Note: the PDK is modified. The flow below ran on ASAP7 with modified .lib files, in which the cells' delays, pin capacitances and power were randomly rescaled. The results are therefore not those of the original ASAP7. The other PDK files (.lef, .gds, wire RC) are unchanged.

## src/rtl/spu_dual_issue_router.sv

```systemverilog
// Issue stage after the SPU decoder: buffers decoded pairs and routes each slot
// to the even or odd pipe, dual-issuing when the pair is independent.
module spu_dual_issue_router #(
  parameter int INSTR_W    = 32,
  parameter int REG_AW     = 7,
  parameter int PAIR_DEPTH = 4,
  parameter int DUAL_EN    = 1,
  parameter int CNT_W      = 16
) (
  input  logic                clk,
  input  logic                reset,
  input  logic                flush,
  input  logic                in_valid,
  output logic                in_ready,
  input  logic [INSTR_W-1:0]  in_instr1,
  input  logic [INSTR_W-1:0]  in_instr2,
  input  logic                in_v1,
  input  logic                in_v2,
  input  logic                in_even1,
  input  logic                in_even2,
  input  logic [REG_AW-1:0]   in_dst1,
  input  logic [REG_AW-1:0]   in_dst2,
  input  logic                in_dst_en1,
  input  logic                in_dst_en2,
  input  logic [3*REG_AW-1:0] in_src2,
  input  logic [2:0]          in_src_en2,
  output logic                even_valid,
  output logic                odd_valid,
  input  logic                even_ready,
  input  logic                odd_ready,
  output logic [INSTR_W-1:0]  even_instr,
  output logic [INSTR_W-1:0]  odd_instr,
  output logic                even_slot,
  output logic                odd_slot,
  output logic [CNT_W-1:0]    dual_cnt,
  output logic [CNT_W-1:0]    split_cnt
);

  localparam int PW = $clog2(PAIR_DEPTH);

  typedef struct packed {
    logic [INSTR_W-1:0]  instr1;
    logic [INSTR_W-1:0]  instr2;
    logic                v1;
    logic                v2;
    logic                even1;
    logic                even2;
    logic [REG_AW-1:0]   dst1;
    logic [REG_AW-1:0]   dst2;
    logic                dst_en1;
    logic                dst_en2;
    logic [3*REG_AW-1:0] src2;
    logic [2:0]          src_en2;
  } pair_t;

  pair_t         mem [PAIR_DEPTH];
  pair_t         in_pair;
  pair_t         head;
  logic [PW-1:0] wr_ptr;
  logic [PW-1:0] rd_ptr;
  logic [PW:0]   count;

  // done bits mark slots of the head pair already issued; cleared on pop
  logic done1;
  logic done2;

  logic head_valid;
  logic push;
  logic pop;
  logic pend1;
  logic pend2;
  logic free_even;
  logic free_odd;
  logic issue1;
  logic issue2;
  logic raw;
  logic waw;
  logic pair_ok;
  logic load_even;
  logic load_odd;

  always_comb begin
    in_pair.instr1  = in_instr1;
    in_pair.instr2  = in_instr2;
    in_pair.v1      = in_v1;
    in_pair.v2      = in_v2;
    in_pair.even1   = in_even1;
    in_pair.even2   = in_even2;
    in_pair.dst1    = in_dst1;
    in_pair.dst2    = in_dst2;
    in_pair.dst_en1 = in_dst_en1;
    in_pair.dst_en2 = in_dst_en2;
    in_pair.src2    = in_src2;
    in_pair.src_en2 = in_src_en2;
  end

  assign in_ready   = (count != (PW+1)'(PAIR_DEPTH));
  assign push       = in_valid && in_ready;
  assign head_valid = (count != '0);
  assign head       = mem[rd_ptr];

  assign pend1     = head_valid && head.v1 && !done1;
  assign pend2     = head_valid && head.v2 && !done2;
  assign free_even = !even_valid || even_ready;
  assign free_odd  = !odd_valid  || odd_ready;

  // NOTE: combinational blocks assign a default first so no path can infer a latch.
  always_comb begin
    raw = 1'b0;
    for (int i = 0; i < 3; i++) begin
      if (head.src_en2[i] && head.dst_en1 &&
          head.src2[(3-i)*REG_AW-1 -: REG_AW] == head.dst1)
        raw = 1'b1;
    end
  end

  assign waw     = head.dst_en1 && head.dst_en2 && (head.dst1 == head.dst2);
  assign pair_ok = (DUAL_EN != 0) && (head.even1 != head.even2) && !raw && !waw;

  assign issue1 = pend1 && (head.even1 ? free_even : free_odd);
  assign issue2 = pend2 && (head.even2 ? free_even : free_odd) &&
                  (!pend1 || (issue1 && pair_ok));

  assign pop = head_valid && !(pend1 && !issue1) && !(pend2 && !issue2);

  assign load_even = (issue1 && head.even1) || (issue2 && head.even2);
  assign load_odd  = (issue1 && !head.even1) || (issue2 && !head.even2);

  // NOTE: pair storage has no reset; validity is tracked by count/pointers only.
  always_ff @(posedge clk) begin
    if (push && !flush)
      mem[wr_ptr] <= in_pair;
  end

  // NOTE: all state registers use non-blocking assignments so every update sees pre-edge values.
  always_ff @(posedge clk or negedge reset) begin
    if (!reset) begin
      wr_ptr     <= '0;
      rd_ptr     <= '0;
      count      <= '0;
      done1      <= 1'b0;
      done2      <= 1'b0;
      even_valid <= 1'b0;
      odd_valid  <= 1'b0;
      even_instr <= '0;
      odd_instr  <= '0;
      even_slot  <= 1'b0;
      odd_slot   <= 1'b0;
      dual_cnt   <= '0;
      split_cnt  <= '0;
    end else if (flush) begin
      wr_ptr     <= '0;
      rd_ptr     <= '0;
      count      <= '0;
      done1      <= 1'b0;
      done2      <= 1'b0;
      even_valid <= 1'b0;
      odd_valid  <= 1'b0;
    end else begin
      if (push)
        wr_ptr <= wr_ptr + 1'b1;

      if (pop) begin
        rd_ptr <= rd_ptr + 1'b1;
        done1  <= 1'b0;
        done2  <= 1'b0;
      end else begin
        if (issue1) done1 <= 1'b1;
        if (issue2) done2 <= 1'b1;
      end

      if (push && !pop)
        count <= count + 1'b1;
      else if (pop && !push)
        count <= count - 1'b1;

      if (load_even) begin
        even_valid <= 1'b1;
        even_instr <= (issue1 && head.even1) ? head.instr1 : head.instr2;
        even_slot  <= !(issue1 && head.even1);
      end else if (even_ready) begin
        even_valid <= 1'b0;
      end

      if (load_odd) begin
        odd_valid <= 1'b1;
        odd_instr <= (issue1 && !head.even1) ? head.instr1 : head.instr2;
        odd_slot  <= !(issue1 && !head.even1);
      end else if (odd_ready) begin
        odd_valid <= 1'b0;
      end

      // slot2 issuing after slot1 was already gone means the pair was split
      if (issue1 && issue2 && (dual_cnt != '1))
        dual_cnt <= dual_cnt + 1'b1;
      if (issue2 && !pend1 && head.v1 && (split_cnt != '1))
        split_cnt <= split_cnt + 1'b1;
    end
  end

endmodule

```

## config.mk

```make
export PLATFORM = asap7
export DESIGN_NAME = spu_dual_issue_router
export DESIGN_NICKNAME = d
export VERILOG_FILES = /design/src/rtl/spu_dual_issue_router.sv
export SDC_FILE = /design/constraint.sdc
export NUM_CORES = 1
export LEC_CHECK = 0
export CAP_MARGIN = 20
export CORE_UTILIZATION = 30
export CORNER = TC
export CTS_BUF_LIST = BUFx16f_ASAP7_75t_R
export CTS_CLUSTER_SIZE = 40
export DETAILED_ROUTE_END_ITERATION = 10
export DONT_BUFFER_PORTS = 1
export MAX_ROUTING_LAYER = M5
export SYNTH_ARGS = -nofsm -noshare
export SYNTH_HDL_FRONTEND = slang
export SYNTH_SLANG_ARGS = --single-unit
export TC_NLDM_LIB_FILES = /design/modified/asap7sc7p5t_AO_RVT_TT_nldm_211120.lib /design/modified/asap7sc7p5t_INVBUF_RVT_TT_nldm_220122.lib /design/modified/asap7sc7p5t_OA_RVT_TT_nldm_211120.lib /design/modified/asap7sc7p5t_SIMPLE_RVT_TT_nldm_211120.lib /design/modified/asap7sc7p5t_SEQ_RVT_TT_nldm_220123.lib
```

## constraint.sdc

```tcl
# times in ps, capacitances in fF
create_clock -name clk -period 380 [get_ports clk]
set_input_delay 57 -clock clk [delete_from_list [all_inputs] [get_ports clk]]
set_output_delay 57 -clock clk [all_outputs]
set_load 5 [all_outputs]
```

## asap7_excerpts/config.mk

```make
# From asap7/config.mk (excerpt)
# A value set with ?= is a default, which the design's own settings replace.
export DONT_USE_CELLS          = *x1p*_ASAP7* *xp*_ASAP7*
export DONT_USE_CELLS          += SDF* ICG*
export MIN_ROUTING_LAYER       ?= M2
export MIN_CLK_ROUTING_LAYER   ?= M4
export MAX_ROUTING_LAYER       ?= M7
```

## asap7_excerpts/tech.lef

```lef
# From asap7/lef/asap7_tech_1x_201209.lef (excerpt)
LAYER M2
  TYPE ROUTING ;
  DIRECTION HORIZONTAL ;
  WIDTH 0.018 ;
  PITCH 0.045 0.036 ;
END M2
LAYER M3
  TYPE ROUTING ;
  DIRECTION VERTICAL ;
  PITCH 0.036 ;
  WIDTH 0.018 ;
END M3
LAYER M4
  TYPE ROUTING ;
  DIRECTION HORIZONTAL ;
  PITCH 0.048 ;
  WIDTH 0.024 ;
END M4
LAYER M5
  TYPE ROUTING ;
  DIRECTION VERTICAL ;
  PITCH 0.048 ;
  WIDTH 0.024 ;
END M5
LAYER M6
  TYPE ROUTING ;
  DIRECTION HORIZONTAL ;
  PITCH 0.064 ;
  WIDTH 0.032 ;
END M6
LAYER M7
  TYPE ROUTING ;
  DIRECTION VERTICAL ;
  PITCH 0.064 ;
  WIDTH 0.032 ;
  TYPE ROUTING ;
  DIRECTION VERTICAL ;
END M7
# From asap7/lef/asap7sc7p5t_28_R_1x_220121a.lef (excerpt)
SITE asap7sc7p5t
  CLASS CORE ;
  SIZE 0.054 BY 0.270 ;
END asap7sc7p5t
```

## asap7_excerpts/setRC.tcl

```tcl
# From asap7/setRC.tcl (excerpt)
# kohm/um and fF/um, for estimates until the routed wires are extracted.
set_layer_rc -layer M2 -resistance 4.62311E-02 -capacitance 1.84542E-01
set_layer_rc -layer M3 -resistance 3.63251E-02 -capacitance 1.53955E-01
set_layer_rc -layer M4 -resistance 2.03083E-02 -capacitance 1.89434E-01
set_layer_rc -layer M5 -resistance 1.93005E-02 -capacitance 1.71593E-01
set_layer_rc -layer M6 -resistance 1.18619E-02 -capacitance 1.76146E-01
set_layer_rc -layer M7 -resistance 1.25311E-02 -capacitance 1.47030E-01
set_wire_rc -signal -resistance 3.23151E-02 -capacitance 1.73323E-01
set_wire_rc -clock -resistance 5.13971E-02 -capacitance 1.44549E-01
```

## asap7_excerpts/modified/cells.lib

```liberty
/* modified .lib (not the original values) */
/* An excerpt, not the whole library; the values are the modified ones that the flow read. It holds,
   for a selection of cell families, the type with the most total area after synthesis of run 1. It
   also covers part of the worst setup path after layout of run 1. Delay tables are given for some
   arcs of that path, cut to the rows and columns near its slews and loads. Further tables are
   examples, with their first few index points only. Units and nominal conditions, the same in each
   file, are given once. Everything else is left out. */
/* /design/modified/asap7sc7p5t_AO_RVT_TT_nldm_211120.lib (modified) */
library (asap7sc7p5t_AO_RVT_TT_nldm_211120) {
  delay_model : table_lookup;
  capacitive_load_unit (1,ff);
  leakage_power_unit : "1pW";
  time_unit : "1ps";
  voltage_unit : "1V";
  nom_voltage : 0.7;
  lu_table_template (delay_template_7x7_x1) {
    variable_1 : input_net_transition;
    variable_2 : total_output_net_capacitance;
  }
  power_lut_template (power_template_7x7_x1) {
    variable_1 : input_transition_time;
    variable_2 : total_output_net_capacitance;
  }
  cell (AO21x1_ASAP7_75t_R) {
    area : 0.08748;
    leakage_power () {
      value : 156.52;
    }
    pin (Y) {
      direction : output;
      function : "(A1 * A2) + (B)";
      internal_power () {
        related_pin : "B";
        when : "(!A1 * !A2)";
        rise_power (power_template_7x7_x1) {
          index_1 ("5, 10, 20");
          index_2 ("0.72, 1.44");
          values ( \
            "0.0747933, 0.0777932", \
            "0.0717149, 0.0745454", \
            "0.0686986, 0.0710842" \
          );
        }
      }
    }
    pin (A1) {
      direction : input;
      capacitance : 0.45594;
    }
    pin (A2) {
      direction : input;
      capacitance : 0.467416;
    }
    pin (B) {
      direction : input;
      capacitance : 0.468004;
    }
  }
  cell (AO31x2_ASAP7_75t_R) {
    area : 0.23328;
    pin (Y) {
      direction : output;
      function : "(A1 * A2 * A3) + (B)";
      timing () {
        related_pin : "A3";
        timing_sense : positive_unate;
        timing_type : combinational;
        cell_fall (delay_template_7x7_x1) {
          index_1 ("10, 20");
          index_2 ("5.76, 11.52");
          values ( \
            "28.5449, 37.7727", \
            "31.0448, 40.2739" \
          );
        }
      }
    }
    pin (A1) {
      direction : input;
      capacitance : 0.908199;
    }
    pin (A2) {
      direction : input;
      capacitance : 0.845371;
    }
    pin (A3) {
      direction : input;
      capacitance : 0.836933;
    }
    pin (B) {
      direction : input;
      capacitance : 0.747655;
    }
  }
}
/* /design/modified/asap7sc7p5t_INVBUF_RVT_TT_nldm_220122.lib (modified) */
library (asap7sc7p5t_INVBUF_RVT_TT_nldm_211120) {
  lu_table_template (delay_template_7x7_x1) {
    variable_1 : input_net_transition;
    variable_2 : total_output_net_capacitance;
  }
  cell (BUFx2_ASAP7_75t_R) {
    area : 0.0729;
    leakage_power () {
      value : 167.804;
    }
    pin (Y) {
      direction : output;
      function : "A";
    }
    pin (A) {
      direction : input;
      capacitance : 0.416738;
    }
  }
  cell (BUFx6f_ASAP7_75t_R) {
    area : 0.1458;
    pin (Y) {
      direction : output;
      function : "A";
      timing () {
        related_pin : "A";
        timing_sense : positive_unate;
        timing_type : combinational;
        cell_rise (delay_template_7x7_x1) {
          index_1 ("10, 20, 40");
          index_2 ("2.88, 5.76, 11.52, 23.04");
          values ( \
            "13.6285, 15.6342, 19.1688, 25.7645", \
            "16.3722, 18.3697, 21.8897, 28.4795", \
            "20.5095, 22.5683, 26.1269, 32.7496" \
          );
        }
      }
    }
    pin (A) {
      direction : input;
      capacitance : 0.938239;
    }
  }
  cell (INVx1_ASAP7_75t_R) {
    area : 0.04374;
    leakage_power () {
      value : 77.7614;
    }
    pin (Y) {
      direction : output;
      function : "!A";
      timing () {
        related_pin : "A";
        timing_sense : negative_unate;
        timing_type : combinational;
        cell_rise (delay_template_7x7_x1) {
          index_1 ("5, 10, 20");
          index_2 ("0.72, 1.44, 2.88");
          values ( \
            "5.11129, 7.28253, 11.5259", \
            "6.43753, 8.59577, 12.8115", \
            "8.57897, 11.2988, 15.6618" \
          );
        }
      }
    }
    pin (A) {
      direction : input;
      capacitance : 0.42775;
    }
  }
}
/* /design/modified/asap7sc7p5t_OA_RVT_TT_nldm_211120.lib (modified) */
library (asap7sc7p5t_OA_RVT_TT_nldm_211120) {
  lu_table_template (delay_template_7x7_x1) {
    variable_1 : input_net_transition;
    variable_2 : total_output_net_capacitance;
  }
  cell (OA211x2_ASAP7_75t_R) {
    area : 0.11664;
    leakage_power () {
      value : 172.706;
    }
    pin (Y) {
      direction : output;
      function : "(A1 * B * C) + (A2 * B * C)";
      timing () {
        related_pin : "A1";
        timing_sense : positive_unate;
        timing_type : combinational;
        cell_fall (delay_template_7x7_x1) {
          index_1 ("5, 10, 20");
          index_2 ("1.44, 2.88");
          values ( \
            "39.6172, 44.5692", \
            "41.1296, 46.0445", \
            "44.0579, 48.9988" \
          );
        }
      }
    }
    pin (A1) {
      direction : input;
      capacitance : 0.37095;
    }
    pin (A2) {
      direction : input;
      capacitance : 0.39285;
    }
    pin (B) {
      direction : input;
      capacitance : 0.299297;
    }
    pin (C) {
      direction : input;
      capacitance : 0.307385;
    }
  }
}
/* /design/modified/asap7sc7p5t_SIMPLE_RVT_TT_nldm_211120.lib (modified) */
library (asap7sc7p5t_SIMPLE_RVT_TT_nldm_211120) {
  lu_table_template (delay_template_7x7_x1) {
    variable_1 : input_net_transition;
    variable_2 : total_output_net_capacitance;
  }
  power_lut_template (power_template_7x7_x1) {
    variable_1 : input_transition_time;
    variable_2 : total_output_net_capacitance;
  }
  cell (AND2x2_ASAP7_75t_R) {
    area : 0.08748;
    leakage_power () {
      value : 154.28;
    }
    pin (Y) {
      direction : output;
      function : "(A * B)";
    }
    pin (A) {
      direction : input;
      capacitance : 0.376994;
    }
    pin (B) {
      direction : input;
      capacitance : 0.410531;
    }
  }
  cell (AND3x1_ASAP7_75t_R) {
    area : 0.08748;
    pin (Y) {
      direction : output;
      function : "(A * B * C)";
      timing () {
        related_pin : "B";
        timing_sense : positive_unate;
        timing_type : combinational;
        cell_fall (delay_template_7x7_x1) {
          index_1 ("5, 10, 20");
          index_2 ("0.72, 1.44");
          values ( \
            "13.6501, 16.1534", \
            "15.3785, 17.8922", \
            "18.5728, 21.0922" \
          );
        }
      }
    }
    pin (A) {
      direction : input;
      capacitance : 0.460009;
    }
    pin (B) {
      direction : input;
      capacitance : 0.431352;
    }
    pin (C) {
      direction : input;
      capacitance : 0.430786;
    }
  }
  cell (NAND2x1_ASAP7_75t_R) {
    area : 0.08748;
    leakage_power () {
      value : 99.4467;
    }
    pin (Y) {
      direction : output;
      function : "(!A) + (!B)";
      timing () {
        related_pin : "A";
        timing_sense : negative_unate;
        timing_type : combinational;
        cell_fall (delay_template_7x7_x1) {
          index_1 ("5, 10");
          index_2 ("0.72, 1.44");
          values ( \
            "5.16103, 6.61406", \
            "6.08051, 7.54901" \
          );
        }
      }
    }
    pin (A) {
      direction : input;
      capacitance : 0.722834;
    }
    pin (B) {
      direction : input;
      capacitance : 0.722942;
    }
  }
  cell (NOR2x1_ASAP7_75t_R) {
    area : 0.08748;
    leakage_power () {
      value : 80.4215;
    }
    pin (Y) {
      direction : output;
      function : "(!A * !B)";
      timing () {
        related_pin : "A";
        timing_sense : negative_unate;
        timing_type : combinational;
        cell_rise (delay_template_7x7_x1) {
          index_1 ("5, 10, 20");
          index_2 ("0.72, 1.44");
          values ( \
            "11.3953, 14.84", \
            "13.2414, 16.7134", \
            "16.1725, 20.0359" \
          );
        }
      }
      internal_power () {
        related_pin : "B";
        rise_power (power_template_7x7_x1) {
          index_1 ("5, 10");
          index_2 ("0.72, 1.44");
          values ( \
            "0.145972, 0.148833", \
            "0.141344, 0.145746" \
          );
        }
      }
    }
    pin (A) {
      direction : input;
      capacitance : 0.771047;
    }
    pin (B) {
      direction : input;
      capacitance : 0.783229;
    }
  }
  cell (OR2x2_ASAP7_75t_R) {
    area : 0.08748;
    leakage_power () {
      value : 153.19;
    }
    pin (Y) {
      direction : output;
      function : "(A) + (B)";
    }
    pin (A) {
      direction : input;
      capacitance : 0.456045;
    }
    pin (B) {
      direction : input;
      capacitance : 0.468688;
    }
  }
  cell (OR5x1_ASAP7_75t_R) {
    area : 0.11664;
    pin (Y) {
      direction : output;
      function : "(A) + (B) + (C) + (D) + (E)";
      timing () {
        related_pin : "E";
        timing_sense : positive_unate;
        timing_type : combinational;
        cell_fall (delay_template_7x7_x1) {
          index_1 ("20, 40");
          index_2 ("0.72, 1.44");
          values ( \
            "60.0344, 65.6467", \
            "64.0403, 69.6696" \
          );
        }
      }
    }
    pin (A) {
      direction : input;
      capacitance : 0.464995;
    }
    pin (B) {
      direction : input;
      capacitance : 0.4227;
    }
    pin (C) {
      direction : input;
      capacitance : 0.421205;
    }
    pin (D) {
      direction : input;
      capacitance : 0.421772;
    }
    pin (E) {
      direction : input;
      capacitance : 0.45535;
    }
  }
  cell (TIEHIx1_ASAP7_75t_R) {
    area : 0.04374;
    leakage_power () {
      value : 1.76243;
    }
    pin (H) {
      direction : output;
      function : "1";
    }
  }
  cell (XNOR2x2_ASAP7_75t_R) {
    area : 0.16038;
    leakage_power () {
      value : 361.902;
    }
    pin (Y) {
      direction : output;
      function : "(A * B) + (!A * !B)";
      timing () {
        related_pin : "A";
        timing_sense : positive_unate;
        timing_type : combinational;
        when : "B";
        cell_rise (delay_template_7x7_x1) {
          index_1 ("5, 10, 20");
          index_2 ("1.44, 2.88, 5.76");
          values ( \
            "17.205, 20.1086, 25.0949", \
            "18.1121, 21.0153, 26.0027", \
            "19.8784, 22.772, 27.7408" \
          );
        }
      }
    }
    pin (A) {
      direction : input;
      capacitance : 0.729491;
    }
    pin (B) {
      direction : input;
      capacitance : 0.705261;
    }
  }
}
/* /design/modified/asap7sc7p5t_SEQ_RVT_TT_nldm_220123.lib (modified) */
library (asap7sc7p5t_SEQ_RVT_TT_nldm_220123) {
  lu_table_template (delay_template_7x7) {
    variable_1 : input_net_transition;
    variable_2 : total_output_net_capacitance;
  }
  power_lut_template (passive_power_template_7x1) {
    variable_1 : input_transition_time;
  }
  cell (DFFASRHQNx1_ASAP7_75t_R) {
    area : 0.37908;
    pin (QN) {
      direction : output;
      function : "IQN";
      timing () {
        related_pin : "CLK";
        timing_sense : non_unate;
        timing_type : rising_edge;
        cell_rise (delay_template_7x7) {
          index_1 ("10, 20, 40");
          index_2 ("1.44, 2.88, 5.76");
          values ( \
            "44.8106, 51.3824, 62.2456", \
            "47.4076, 53.9723, 64.8317", \
            "51.6913, 58.2644, 69.1268" \
          );
        }
      }
    }
    pin (CLK) {
      direction : input;
      capacitance : 0.328658;
    }
    pin (D) {
      direction : input;
      capacitance : 0.398792;
    }
    pin (RESETN) {
      direction : input;
      capacitance : 0.525251;
    }
    pin (SETN) {
      direction : input;
      capacitance : 0.766409;
    }
    ff (IQN,IQNN) {
      clear : "!SETN";
      clocked_on : "CLK";
      next_state : "!D";
      preset : "!RESETN";
    }
  }
  cell (DFFHQNx1_ASAP7_75t_R) {
    area : 0.2916;
    leakage_power () {
      value : 356.092;
    }
    pin (QN) {
      direction : output;
      function : "IQN";
    }
    pin (CLK) {
      direction : input;
      capacitance : 0.337063;
      internal_power () {
        when : "(!D * !QN)";
        fall_power (passive_power_template_7x1) {
          index_1 ("5, 10");
          values ( \
            "0.625482, 0.621741" \
          );
        }
      }
    }
    pin (D) {
      direction : input;
      capacitance : 0.396764;
    }
    ff (IQN,IQNN) {
      clocked_on : "CLK";
      next_state : "!D";
    }
  }
}
```

(results with the modified .lib)
Cells and area after synthesis of run 1, for the excerpt's cell types
- instances and area (cell type ; count ; area (um^2)):
    DFFHQNx1 ; 432 ; 125.971
    AO21x1 ; 639 ; 55.900
    DFFASRHQNx1 ; 109 ; 41.320
    NOR2x1 ; 452 ; 39.541
    AND2x2 ; 214 ; 18.721
    BUFx2 ; 196 ; 14.288
    OA211x2 ; 85 ; 9.914
    INVx1 ; 187 ; 8.179
    OR2x2 ; 85 ; 7.436
    NAND2x1 ; 79 ; 6.911
    AND3x1 ; 77 ; 6.736
    XNOR2x2 ; 24 ; 3.849
    BUFx6f ; 5 ; 0.729
    OR5x1 ; 6 ; 0.700
    AO31x2 ; 2 ; 0.467
    TIEHIx1 ; 1 ; 0.044
    other types (21) ; 282 ; 33.782
    total ; 2875 ; 374.487

Slew, load and delay along the final worst setup path of run 1
Loads are pin plus wire capacitance. Wire resistance can move a delay away from a plain table lookup.
- path kind: register to register
- launch clock arrival: 62.2 ps
- arcs (cell type ; pins ; transitions ; input wire delay (ps) ; input slew (ps) ; output load (fF) ; cell delay (ps) ; output arrival (ps)):
    DFFASRHQNx1 ; CLK to QN ; rise to rise ; 0.0 ; 12.6 ; 1.65 ; 46.4 ; 108.5
    BUFx6f ; A to Y ; rise to rise ; 0.1 ; 21.8 ; 11.89 ; 20.2 ; 128.9
    BUFx6f ; A to Y ; rise to rise ; 4.9 ; 24.8 ; 3.72 ; 17.8 ; 151.6
    NAND2x1 ; A to Y ; rise to fall ; 0.3 ; 8.6 ; 0.42 ; 5.2 ; 157.1
    OA211x2 ; B to Y ; fall to fall ; 0.0 ; 7.0 ; 1.08 ; 43.5 ; 200.6
    OA211x2 ; A1 to Y ; fall to fall ; 0.1 ; 17.6 ; 0.61 ; 40.5 ; 241.3
    OR4x1 ; B to Y ; fall to fall ; 0.0 ; 15.8 ; 1.10 ; 48.0 ; 289.3
    OR5x1 ; E to Y ; fall to fall ; 0.2 ; 20.8 ; 0.34 ; 57.2 ; 346.7
    OA211x2 ; C to Y ; fall to fall ; 0.0 ; 16.2 ; 0.99 ; 49.4 ; 396.2
    BUFx6f ; A to Y ; fall to fall ; 0.1 ; 17.1 ; 5.81 ; 17.6 ; 413.8
    AO31x2 ; A3 to Y ; fall to fall ; 2.7 ; 13.1 ; 6.98 ; 29.7 ; 446.2
    BUFx6f ; A to Y ; fall to fall ; 2.9 ; 30.0 ; 9.10 ; 22.8 ; 471.8
    AND3x1 ; B to Y ; fall to fall ; 2.6 ; 16.3 ; 1.04 ; 18.5 ; 492.9
    AOI21x1 ; B to Y ; fall to rise ; 0.1 ; 13.3 ; 0.52 ; 11.3 ; 504.2
- arrival: 504.3 ps
- required time: 422.6 ps
- setup slack: -81.6 ps

(results with the modified .lib)
==> results.txt, run 1 <==
Result of the run: finished with violations
Violated checks: negative setup slack
Fraction of registers with async set/reset: 0.201
Share of layout cells above drive strength 1: 0.295
CTS tree: done
CTS sink cnt: 541
Row count: 130
Via density: 7.07
DIE HEIGHT: 37.3 um
Max-cap viol count: 0
Synth top cells by count: 639 x AO21x1, 452 x NOR2x1, 432 x DFFHQNx1
Placer congestion estimate: 0.613
H-tree depth: 2
Synth Register Bits: 541
Ports: 215
Most common cell in the netlist: AO21x1
PD cells: 20800 mW/mm^2
Period utilization: 1.21
DP HPWL: 6270 um
Final Max Tran Viols: 0
Avg Cell Area, Syn: 0.130 um^2
Worst path required time: 423 ps
Fill cells: 5847
Final Hold Fails: 0
Worst skew pair latency: 63 ps
P&R area growth vs syn: 13.3%
Core ar.: 0.00124 mm^2
Inserted Diodes: 0
Clock-pin slew on the worst setup and hold paths: 13 ps
# DRC: 0
DR top layer: M5
Final WL: 8980 um
YS warnings: 1
Relative slew slack: 0.135
Setup TNS: -7265 ps
Worst R2R Setup Slack: -82 ps
PortBufs: 0
Arr. time, crit path: 504 ps
Vias in the first global route: 22100
Critical path origin: rd_ptr[0]$_DFFE_PN0P_
Hold Path Class: in -> reg
Vias: 25100
M2 wire length: 3920 um
Finish-stage setup viols: 104
R2r startpoint: rd_ptr[0]$_DFFE_PN0P_
Die area: 0.00139 mm^2
CP startpoint kind: flip-flop
Number of distinct library cells after synthesis: 37
RSZ-0062 raised after global routing: yes
Largest net degree at the start of global routing: 129
Worst r2r path cells: 13
Crit Path Category: reg -> reg
Worst slew pin tran: 277 ps
Starting Density: 0.303
Mapped Cells: 2875
First-iteration detailed-routing DRC count: 573
Fmax: 2.17 GHz
Chip Width: 37.3 um
Wire length per cell: 2.53 um
Cell accounting for the most synthesized area: DFFHQNx1
Prevailing post-synth register cell: DFFHQNx1
Synth top area share: 0.336
First-pass GRT wire length: 13300 um
Clock Skew: 8.10 ps
Crit path max fanout: 14
Synth top area cells: DFFHQNx1 34%, AO21x1 15%, DFFASRHQNx1 11%
Total Power: 8.83 mW
Nets: 3308
Min Tclk post-route: 462 ps
M3 wire length: 4040 um
Overflow after GRT: 0
Leak pwr: 467 nW
Post-Syn Area: 374 um^2
Worst reg2reg path endpoint: odd_instr[26]$_DFFE_PN0P_
CTS Buffer Depth: 3
Max VDD drop: 5490 uV
Register area share after synthesis: 0.447
Post-DRT Antenna Nets: 0
Clock tree root driver cell: BUFx16f
Final Util: 0.343
Final setup margin: -81.6 ps
DR pass1 iterations: 4
Setup crit end kind: flip-flop
CTS Buf Count: 36
WL M4: 635 um
Global Route Usage Sum: 0.0984
CP endpoint: odd_instr[26]$_DFFE_PN0P_
==> layer usage <==
metal | vias up | global-route usage
M7 | - | -
M6 | 0 | -
M5 | 0 | 0.0213
M4 | 203 | 0.0186
M3 | 997 | 0.142
M2 | 13800 | 0.189
M1 | 10000 | -
==> report_power, final <==
group          leakage, nW  switching, mW  internal [mW]
clock                 26.3          0.517          0.542
sequential             184          0.458           3.33
combinational          257           1.88           2.10
==> layout by cell type (no fill, tap or decap), types with 3 or more instances in the layout <==
master / count
DFFHQNx1: 432
AOI211x1: 16
BUFx12f: 3
AOI21x1: 70
DFFASRHQNx1: 109
AOI22x1: 3
INVx2: 10
NOR2x2: 3
OAI22x1: 13
INVx4: 3
XNOR2x2: 24
AO211x2: 8
AND2x2: 213
TIEHIx1: 109
AND4x1: 8
OR4x1: 24
OR5x1: 6
INVx3: 3
OA211x2: 85
AO22x1: 9
NOR2x1: 451
OR3x1: 12
OR2x2: 85
OA21x2: 73
BUFx2: 111
XOR2x2: 5
BUFx6f: 54
NAND2x1: 78
BUFx3: 213
AND3x1: 77
BUFx16f: 36
AO21x1: 639
OAI21x1: 11
BUFx4f: 5
INVx1: 195
XNOR2x1: 4
==> registers in the layout, summed over array words and instances, names as in the netlist <==
| name | flops |
|---|---|
| mem | 432 |
| done2 | 1 |
| even_valid | 1 |
| done1 | 1 |
| odd_instr | 32 |
| rd_ptr | 2 |
| odd_valid | 1 |
| dual_cnt | 16 |
| odd_slot | 1 |
| count | 3 |
| even_slot | 1 |
| wr_ptr | 2 |
| split_cnt | 16 |
| even_instr | 32 |
==> worst min-delay path by stage <==
| stage | from | end | cells after the start |
|---|---|---|---|
| after floorplan | reset | count[0]$_DFFE_PN0P_ | 0 |
| after global placement | odd_instr[16]$_DFFE_PN0P_ | odd_instr[16]$_DFFE_PN0P_ | 1 |
| after detailed placement | odd_instr[17]$_DFFE_PN0P_ | odd_instr[17]$_DFFE_PN0P_ | 1 |
| after CTS | flush | done1$_DFFE_PN0P_ | 2 |
| after global routing | flush | done1$_DFFE_PN0P_ | 2 |
| final | flush | done1$_DFFE_PN0P_ | 2 |
==> through the flow <==
step	worst slack [ps]	hold WS (ps)	std cells	cell area [um^2]
after floorplan	-45.6	40.7	2983	381
after global placement	-86.1	43.5	3354	398
after detailed placement	-86.0	43.7	3354	398
after CTS	-79.4	2.81	3541	423
after global routing	-93.8	5.37	3546	424
final	-81.6	11.4	3546	424
==> layout make-up <==
cell class / count / area [um^2] / area share
Inverter: 188 / 8.31 / 0.0196
Tie cell: 109 / 4.77 / 0.0112
Clock inverter: 28 / 3.09 / 0.00729
Clock buffer: 36 / 11.5 / 0.0272
Sequential cell: 541 / 167 / 0.394
Multi-Input combinational cell: 1931 / 184 / 0.433
Timing Repair Buffer: 387 / 36.2 / 0.0853
Tap cell: 326 / 9.51 / 0.0224
==> timing repair <==
item,CTS,global route
setup buffers,8,5
pin swaps,17,12
endpoints found under the setup margin,105,104
gates resized for setup,30,10
hold endpoints to repair,482,0
cloned,4,0
hold buffers,111,0
==> worst max-delay path, cell delays in order, from the launching register on <==
cell	delay (ps)
DFFASRHQNx1	46
BUFx6f	20
BUFx6f	18
NAND2x1	5
OA211x2	43
OA211x2	41
OR4x1	48
OR5x1	57
OA211x2	49
BUFx6f	18
AO31x2	30
BUFx6f	23
AND3x1	18
AOI21x1	11
==> logic make-up after synthesis <==
family	after synthesis	share of synthesized area
simple gates	966	0.228
flops	541	0.447
xor+xnor	33	0.0143
other cells	1	0.000117
compound gates	931	0.245
buf+inv	403	0.0654
(Power assumes the default switching activity.)
==> inputs of run 2 (changes only) <==
Clock period 380 ps to 540 ps, I/O delays scaled along.
(results with the modified .lib)
==> run 2 against run 1 <==
Compared with the run above:
- the flow now finishes without violations
- sequential power is 30% lower
- core utilization fell by 2.5 points
- critical path depth shrank 3
- largest power group is now registers
- register-to-register slack better by 99 ps
- worst hold slack got worse by 0.34 ps
- sequential cell count is the same
- total power fell by 33%
- clock skew is 0.69 ps lower
- largest cell class unchanged
- clock power shrank 30%
- design area shrank 7.3%
- worst setup slack improved by 99 ps
- combinational power down 38%
==> results.txt, run 2 (synthesized netlist as in run 1, its figures left out) <==
Result of the run: finished clean
Row count: 130 (unchanged)
Leak pwr: 409 nW (-12%)
Die area: 0.00139 mm^2 (unchanged)
H-tree depth: 2 (unchanged)
Worst slew pin tran: 263 ps (-13.5 ps)
PD cells: 15000 mW/mm^2 (-28%)
Area of the multi-input gates: 183 um^2 (-0.39%)
Most common cell after layout, fill and taps aside: AO21x1
# DRC: 0 (unchanged)
Final Max Tran Viols: 0 (unchanged)
CTS sink cnt: 541 (unchanged)
Chip Width: 37.3 um (unchanged)
Crit Path Category: reg -> reg
Critical path's slowest cell: OA211x2
Overflow after GRT: 0 (unchanged)
Post-DRT Antenna Nets: 0 (unchanged)
M3 wire length: 3890 um (-3.8%)
CTS Buf Count: 35 (-2.8%)
FF/Latch Area: 167 um^2 (unchanged)
Clock Skew: 7.42 ps (-0.685 ps)
CP startpoint kind: flip-flop
Worst r2r path cells: 10 (-3)
Worst skew pair latency: 63 ps (about the same)
P&R area growth vs syn: 4.98%
Final Util: 0.318 (-0.0251)
Vias: 23300 (-6.9%)
Crit path max fanout: 69 (+55)
Period utilization: 0.968 (-0.246)
First-pass GRT wire length: 12700 um (-4.5%)
Crit path depth: 10 (-3)
Most used cell, CP: OA211x2
# Post-CTS Setup Buffers: 0 (-8)
Ports: 215 (unchanged)
Share of layout cells above drive strength 1: 0.214 (-0.0814)
Biggest register: mem
Clock-pin slew on the worst setup and hold paths: 12 ps (about the same)
Starting Density: 0.303 (unchanged)
Placer congestion estimate: 0.610 (-0.60%)
Inserted Diodes: 0 (unchanged)
Fmax: 1.91 GHz (-12%)
DR pass1 iterations: 6 (+2)
Fill cells: 5638 (-3.6%)
Worst path required time: 593 ps (+170 ps)
WL M4: 688 um (+8.3%)
Relative slew slack: 0.178 (+0.0422)
Nets: 2971 (-10%)
Biggest regs: mem: 432 flops, even_instr: 32 flops, odd_instr: 32 flops
CP bufs+invs: 2 (-2)
CTS tree: done
Core ar.: 0.00124 mm^2 (unchanged)
Max-cap viol count: 0 (unchanged)
Arr. time, crit path: 575 ps (+71 ps)
Max VDD drop: 3680 uV (-33%)
Worst path cell trace: BUFx6f, OA211x2, OA211x2, OR4x1, OR5x1, OA211x2, AO31x2, NAND2x1, BUFx3, AOI21x1
Max FFs per register: 432 (unchanged)
CTS Buffer Depth: 3 (unchanged)
Setup TNS: 0 ps (+7265 ps)
Largest net degree at the start of global routing: 125 (-3.1%)
Largest stage delay, worst path: 78 ps (+21 ps)
Hold Path Class: in -> async
DP HPWL: 5950 um (-5.0%)
Vias in the first global route: 20800 (-6.0%)
Final Hold Fails: 0 (unchanged)
DIE HEIGHT: 37.3 um (unchanged)
Min Tclk post-route: 523 ps (+61.3 ps)
Finish-stage setup viols: 0 (-100%)
Setup crit end kind: flip-flop
Final WL: 8700 um (-3.1%)
M2 wire length: 3730 um (-4.9%)
First-iteration detailed-routing DRC count: 565 (-1.4%)
Clock tree root driver cell: BUFx16f
Global Route Usage Sum: 0.0949 (-0.00349)
RSZ-0062 raised after global routing: no
Via density: 7.27 (+2.9%)
Most frequent cells in the layout: 639 x AO21x1, 452 x NOR2x1, 432 x DFFHQNx1
Wire length per cell: 2.71 um (+7.0%)
Kind of cell adding the most delay to the critical path: compound AO/OA/AOI/OAI gates
PortBufs: 0 (unchanged)
-- run 2: cell count changes in the layout (fill, tap and decap cells not counted), sizes merged --
| cell | change |
|---|---|
| BUF | -335 |
| INV | +2 |
| AND5 | -1 |
| CKINVDC | -2 |
-- run 2: metal layers --
layer | vias to the layer above | share of wire | global-route usage
M1 | 9346 | - | -
M5 | 0 | 0.046 | 0.0219
M6 | 0 | 0 | -
M2 | 12900 | 0.43 | 0.175
M4 | 197 | 0.079 | 0.0247
M3 | 903 | 0.45 | 0.137
M7 | - | 0 | -
-- run 2: final cells by class --
class                           instances  share of cell area
Clock buffer                           36              0.0294
Clock inverter                         28             0.00712
Inverter                              188              0.0211
Multi-Input combinational cell       1930               0.465
Sequential cell                       541               0.426
Tap cell                              326              0.0242
Tie cell                              109              0.0121
Timing Repair Buffer                   52              0.0155
-- run 2: path summary, 6_finish.rpt --
path,start,to,slack (ps)
setup / recovery,rd_ptr[1]$_DFFE_PN0P_,even_instr[16]$_DFFE_PN0P_,17
hold / removal,reset,split_cnt[9]$_DFFE_PN0P_,11
setup reg to reg,rd_ptr[1]$_DFFE_PN0P_,even_instr[16]$_DFFE_PN0P_,17
hold reg to reg,even_instr[18]$_DFFE_PN0P_,even_instr[18]$_DFFE_PN0P_,43
max in group asynchronous,reset,even_instr[7]$_DFFE_PN0P_,452
min in group clk,flush,done1$_DFFE_PN0P_,17
-- run 2: what timing repair did --
| action | 4_1_cts | 5_1_grt |
|---|---|---|
| hold endpoints to repair | 7 | 0 |
| resized for setup | 0 | 1 |
| setup endpoints to repair | 0 | 5 |
| hold buffers | 1 | 0 |
-- run 2: power breakdown --
part	total, mW	leakage [nW]	switching [mW]	internal, mW
logic	2.46	199	1.24	1.23
clock network	0.746	26.4	0.364	0.382
registers	2.67	184	0.325	2.34
total	5.88	409	1.92	3.95
-- run 2: per-stage QoR --
step / std cells / setup slack, ps / hold WS [ps] / area, um^2 / power, mW
floorplan: 2983 / 103 / 41.7 / 379 / 4.82
CTS: 3209 / 17.1 / 1.64 / 393 / 5.91
global route: 3210 / 1.17 / 7.30 / 393 / 6.11
global placement: 3144 / 20.9 / 43.5 / 378 / 5.16
detailed placement: 3144 / 19.5 / 43.5 / 378 / 5.16
finish: 3210 / 17.0 / 11.1 / 393 / 5.88
-- run 2: worst register-to-register path, stage delays in order, from the launching register on --
cell and delay, ps:
DFFASRHQNx1 48, BUFx6f 33, OA211x2 95, OA211x2 43, OR4x1 50, OR5x1 58, OA211x2 67, AO31x2 35
NAND2x1 35, BUFx3 42, AOI21x1 12
==> inputs of run 3 (changes only) <==
--- a/config.mk
+++ b/config.mk
@@ -8,2 +8,4 @@
 export CAP_MARGIN = 20
+export CELL_PAD_IN_SITES_DETAIL_PLACEMENT = 1
+export CELL_PAD_IN_SITES_GLOBAL_PLACEMENT = 1
 export CORE_UTILIZATION = 30
@@ -15,2 +17,3 @@
 export MAX_ROUTING_LAYER = M5
+export PLACE_DENSITY_LB_ADDON = 0.1
 export SYNTH_ARGS = -nofsm -noshare
==> constraint.sdc (replaced) <==
# times in ps, capacitances in fF
create_clock -name clk -period 540 [get_ports clk]
set_input_delay 135 -clock clk [delete_from_list [all_inputs] [get_ports clk]]
set_output_delay 135 -clock clk [all_outputs]
set_load 5 [all_outputs]
(results with the modified .lib)
==> run 3 against run 2 <==
Compared with the run above:
- count of clock-buffer cells in the layout is 3 higher
- worst setup slack better by 5.9 ps
- first-iteration DRC count down 31%
- register-to-register slack better by 6 ps
- sequential power is essentially flat
- die area is the same
- via count rose by 2.4%
- final cell count up 0.34%
- sequential cell count unchanged
- critical endpoint is now dual_cnt[6]$_DFFE_PN0P_
- highest routed layer unchanged
==> results.txt, run 3 (synthesized netlist as in run 1, its figures left out) <==
Max VDD drop: 3240 uV (-12%)
Max-cap viol count: 0 (unchanged)
Register share of total power: 0.450 (-0.004)
Clock Skew: 8.17 ps (+0.755 ps)
Most used cell, CP: OA211x2
Hold Path Class: reg -> reg
Placer congestion estimate: 0.607 (-0.48%)
Share of layout cells above drive strength 1: 0.215 (+0.00126)
Largest net degree at the start of global routing: 130 (+4.0%)
Row count: 130 (unchanged)
RSZ-0062 raised after global routing: no
Max FFs per register: 432 (unchanged)
DR pass1 iterations: 4 (-2)
Leak pwr: 411 nW (+0.32%)
Worst path required time: 586 ps (-7 ps)
Die area: 0.00139 mm^2 (unchanged)
P&R area growth vs syn: 5.23%
Non-filler cells in the finished layout: 3221 (+0.34%)
Biggest regs: mem: 432 flops, even_instr: 32 flops, odd_instr: 32 flops
Switching pwr: 1.99 mW (+3.4%)
Hold_buf cts: 0 (-1)
Most common cell after layout, fill and taps aside: AO21x1
Wire length per cell: 3.08 um (+14%)
Final Max Tran Viols: 0 (unchanged)
Vias: 23900 (+2.4%)
Post-DRT Antenna Nets: 0 (unchanged)
Core ar.: 0.00124 mm^2 (unchanged)
Result of the run: finished clean
Net Sw Frac: 0.333 (+0.00576)
Arr. time, crit path: 563 ps (-13 ps)
Chip Width: 37.3 um (unchanged)
Crit Path Category: reg -> reg
Setup crit end kind: flip-flop
Starting Density: 0.303 (unchanged)
Nets: 2978 (+0.24%)
PD cells: 15200 mW/mm^2 (+1.3%)
Min Tclk post-route: 517 ps (-5.95 ps)
Relative slew slack: 0.342 (+0.164)
Worst skew pair latency: 64 ps (about the same)
CP startpoint kind: flip-flop
Fill cells: 6607 (+17%)
Global Route Usage Sum: 0.109 (+0.0140)
Clock tree root driver cell: BUFx16f
H-tree depth: 2 (unchanged)
Pint: 3.98 mW (+0.71%)
CTS sink cnt: 541 (unchanged)
CTS tree: done
Clock Power Share: 0.133 (+0.006)
Placed cells: 3149 (+0.16%)
Final WL: 9920 um (+14%)
WL M4: 681 um (-1.0%)
First-pass GRT wire length: 14400 um (+13%)
Biggest register: mem
DR top layer: M5
Clock-pin slew on the worst setup and hold paths: 10 ps (about the same)
M3 wire length: 4450 um (+14%)
Final Hold Fails: 0 (unchanged)
PortBufs: 0 (unchanged)
Period utilization: 0.957 (-0.0110)
Crit path max fanout: 31 (-55%)
Most frequent cells in the layout: 639 x AO21x1, 452 x NOR2x1, 432 x DFFHQNx1
Logic gate share of total power: 0.417 (-0.002)
DP HPWL: 6770 um (+14%)
M2 wire length: 4380 um (+17%)
Critical path's slowest cell: OA211x2
Ports: 215 (unchanged)
Finish-stage setup viols: 0 (unchanged)
Worst slew pin tran: 211 ps (-52.5 ps)
CTS Buf Count: 39 (+11%)
Vias in the first global route: 22800 (+9.8%)
Worst path cell trace: INVx2, BUFx3, OA211x2, OA211x2, OR4x1, OR4x1, OA211x2, AND5x1, AND3x1, XNOR2x2
Post_cts resized: 0 (unchanged)
DIE HEIGHT: 37.3 um (unchanged)
First-iteration detailed-routing DRC count: 392 (-31%)
Setup TNS: 0 ps (unchanged)
# DRC: 0 (unchanged)
Via density: 7.42 (+2.0%)
CTS Buffer Depth: 3 (unchanged)
Fmax: 1.93 GHz (+1.2%)
# Post-CTS Setup Buffers: 0 (unchanged)
Largest stage delay, worst path: 63 ps (-15 ps)
Overflow after GRT: 0 (unchanged)
Inserted Diodes: 0 (unchanged)
[run 3: final timing paths]
| path | from | end | slack, ps | cells past startpoint |
|---|---|---|---|---|
| max in group asynchronous | reset | split_cnt[7]$_DFFE_PN0P_ | 417 | 0 |
| min reg2reg | even_instr[11]$_DFFE_PN0P_ | even_instr[11]$_DFFE_PN0P_ | 44 | 1 |
| max | rd_ptr[1]$_DFFE_PN0P_ | dual_cnt[6]$_DFFE_PN0P_ | 23 | 10 |
| min | even_instr[11]$_DFFE_PN0P_ | even_instr[11]$_DFFE_PN0P_ | 44 | 1 |
| min in group asynchronous | reset | even_slot$_DFFE_PN0P_ | 59 | 0 |
| max reg2reg | rd_ptr[1]$_DFFE_PN0P_ | dual_cnt[6]$_DFFE_PN0P_ | 23 | 10 |
[run 3: through the flow]
step                      worst slack, ps  area, um^2  utilization  hold slack, ps  total power [mW]
final                                23.0         394        0.318            43.9              5.97
after global routing                 8.33         394        0.318            45.1              6.23
after CTS                            25.3         394        0.318            44.2              6.03
after detailed placement             29.6         378        0.306            44.2              5.23
after global placement               36.8         378        0.306            43.6              5.21
after floorplan                       103         379            -            41.7              4.82
[run 3: metal layers]
layer / global-route usage / vias up
M2: 0.201 / 13600
M3: 0.159 / 752
M5: 0.0258 / 0
M4: 0.0248 / 206
M6: - / 0
M1: - / 9366
M7: - / -
[run 3: power by group through the flow]
stage | clock [mW] | combinational (mW) | sequential [mW]
4_1_cts | 0.814 | 2.52 | 2.69
2_1_floorplan | 0 | 2.17 | 2.65
5_1_grt | 0.852 | 2.66 | 2.72
3_5_place_dp | 0 | 2.51 | 2.72
6_report | 0.794 | 2.49 | 2.69
3_3_place_gp | 0 | 2.49 | 2.71
[run 3: critical path: cells and delay by family (launching register included)]
kind / cells / cell delay (ps)
AND/OR/NAND/NOR: 4 / 193
AO/OA/AOI/OAI: 3 / 159
buffers and inverters: 2 / 64
flip-flops: 1 / 47
XOR/XNOR: 1 / 22
[run 3: final cells by class]
type | instances | area, um^2 | area share
tie cells | 109 | 4.77 | 0.0121
well taps | 326 | 9.51 | 0.0241
clock buffers | 39 | 12.5 | 0.0317
repair buffers | 55 | 5.86 | 0.0149
clock inverters | 33 | 3.18 | 0.00807
inverters | 188 | 8.28 | 0.0210
multi-input cells | 1930 | 183 | 0.464
flip-flops and latches | 541 | 167 | 0.425
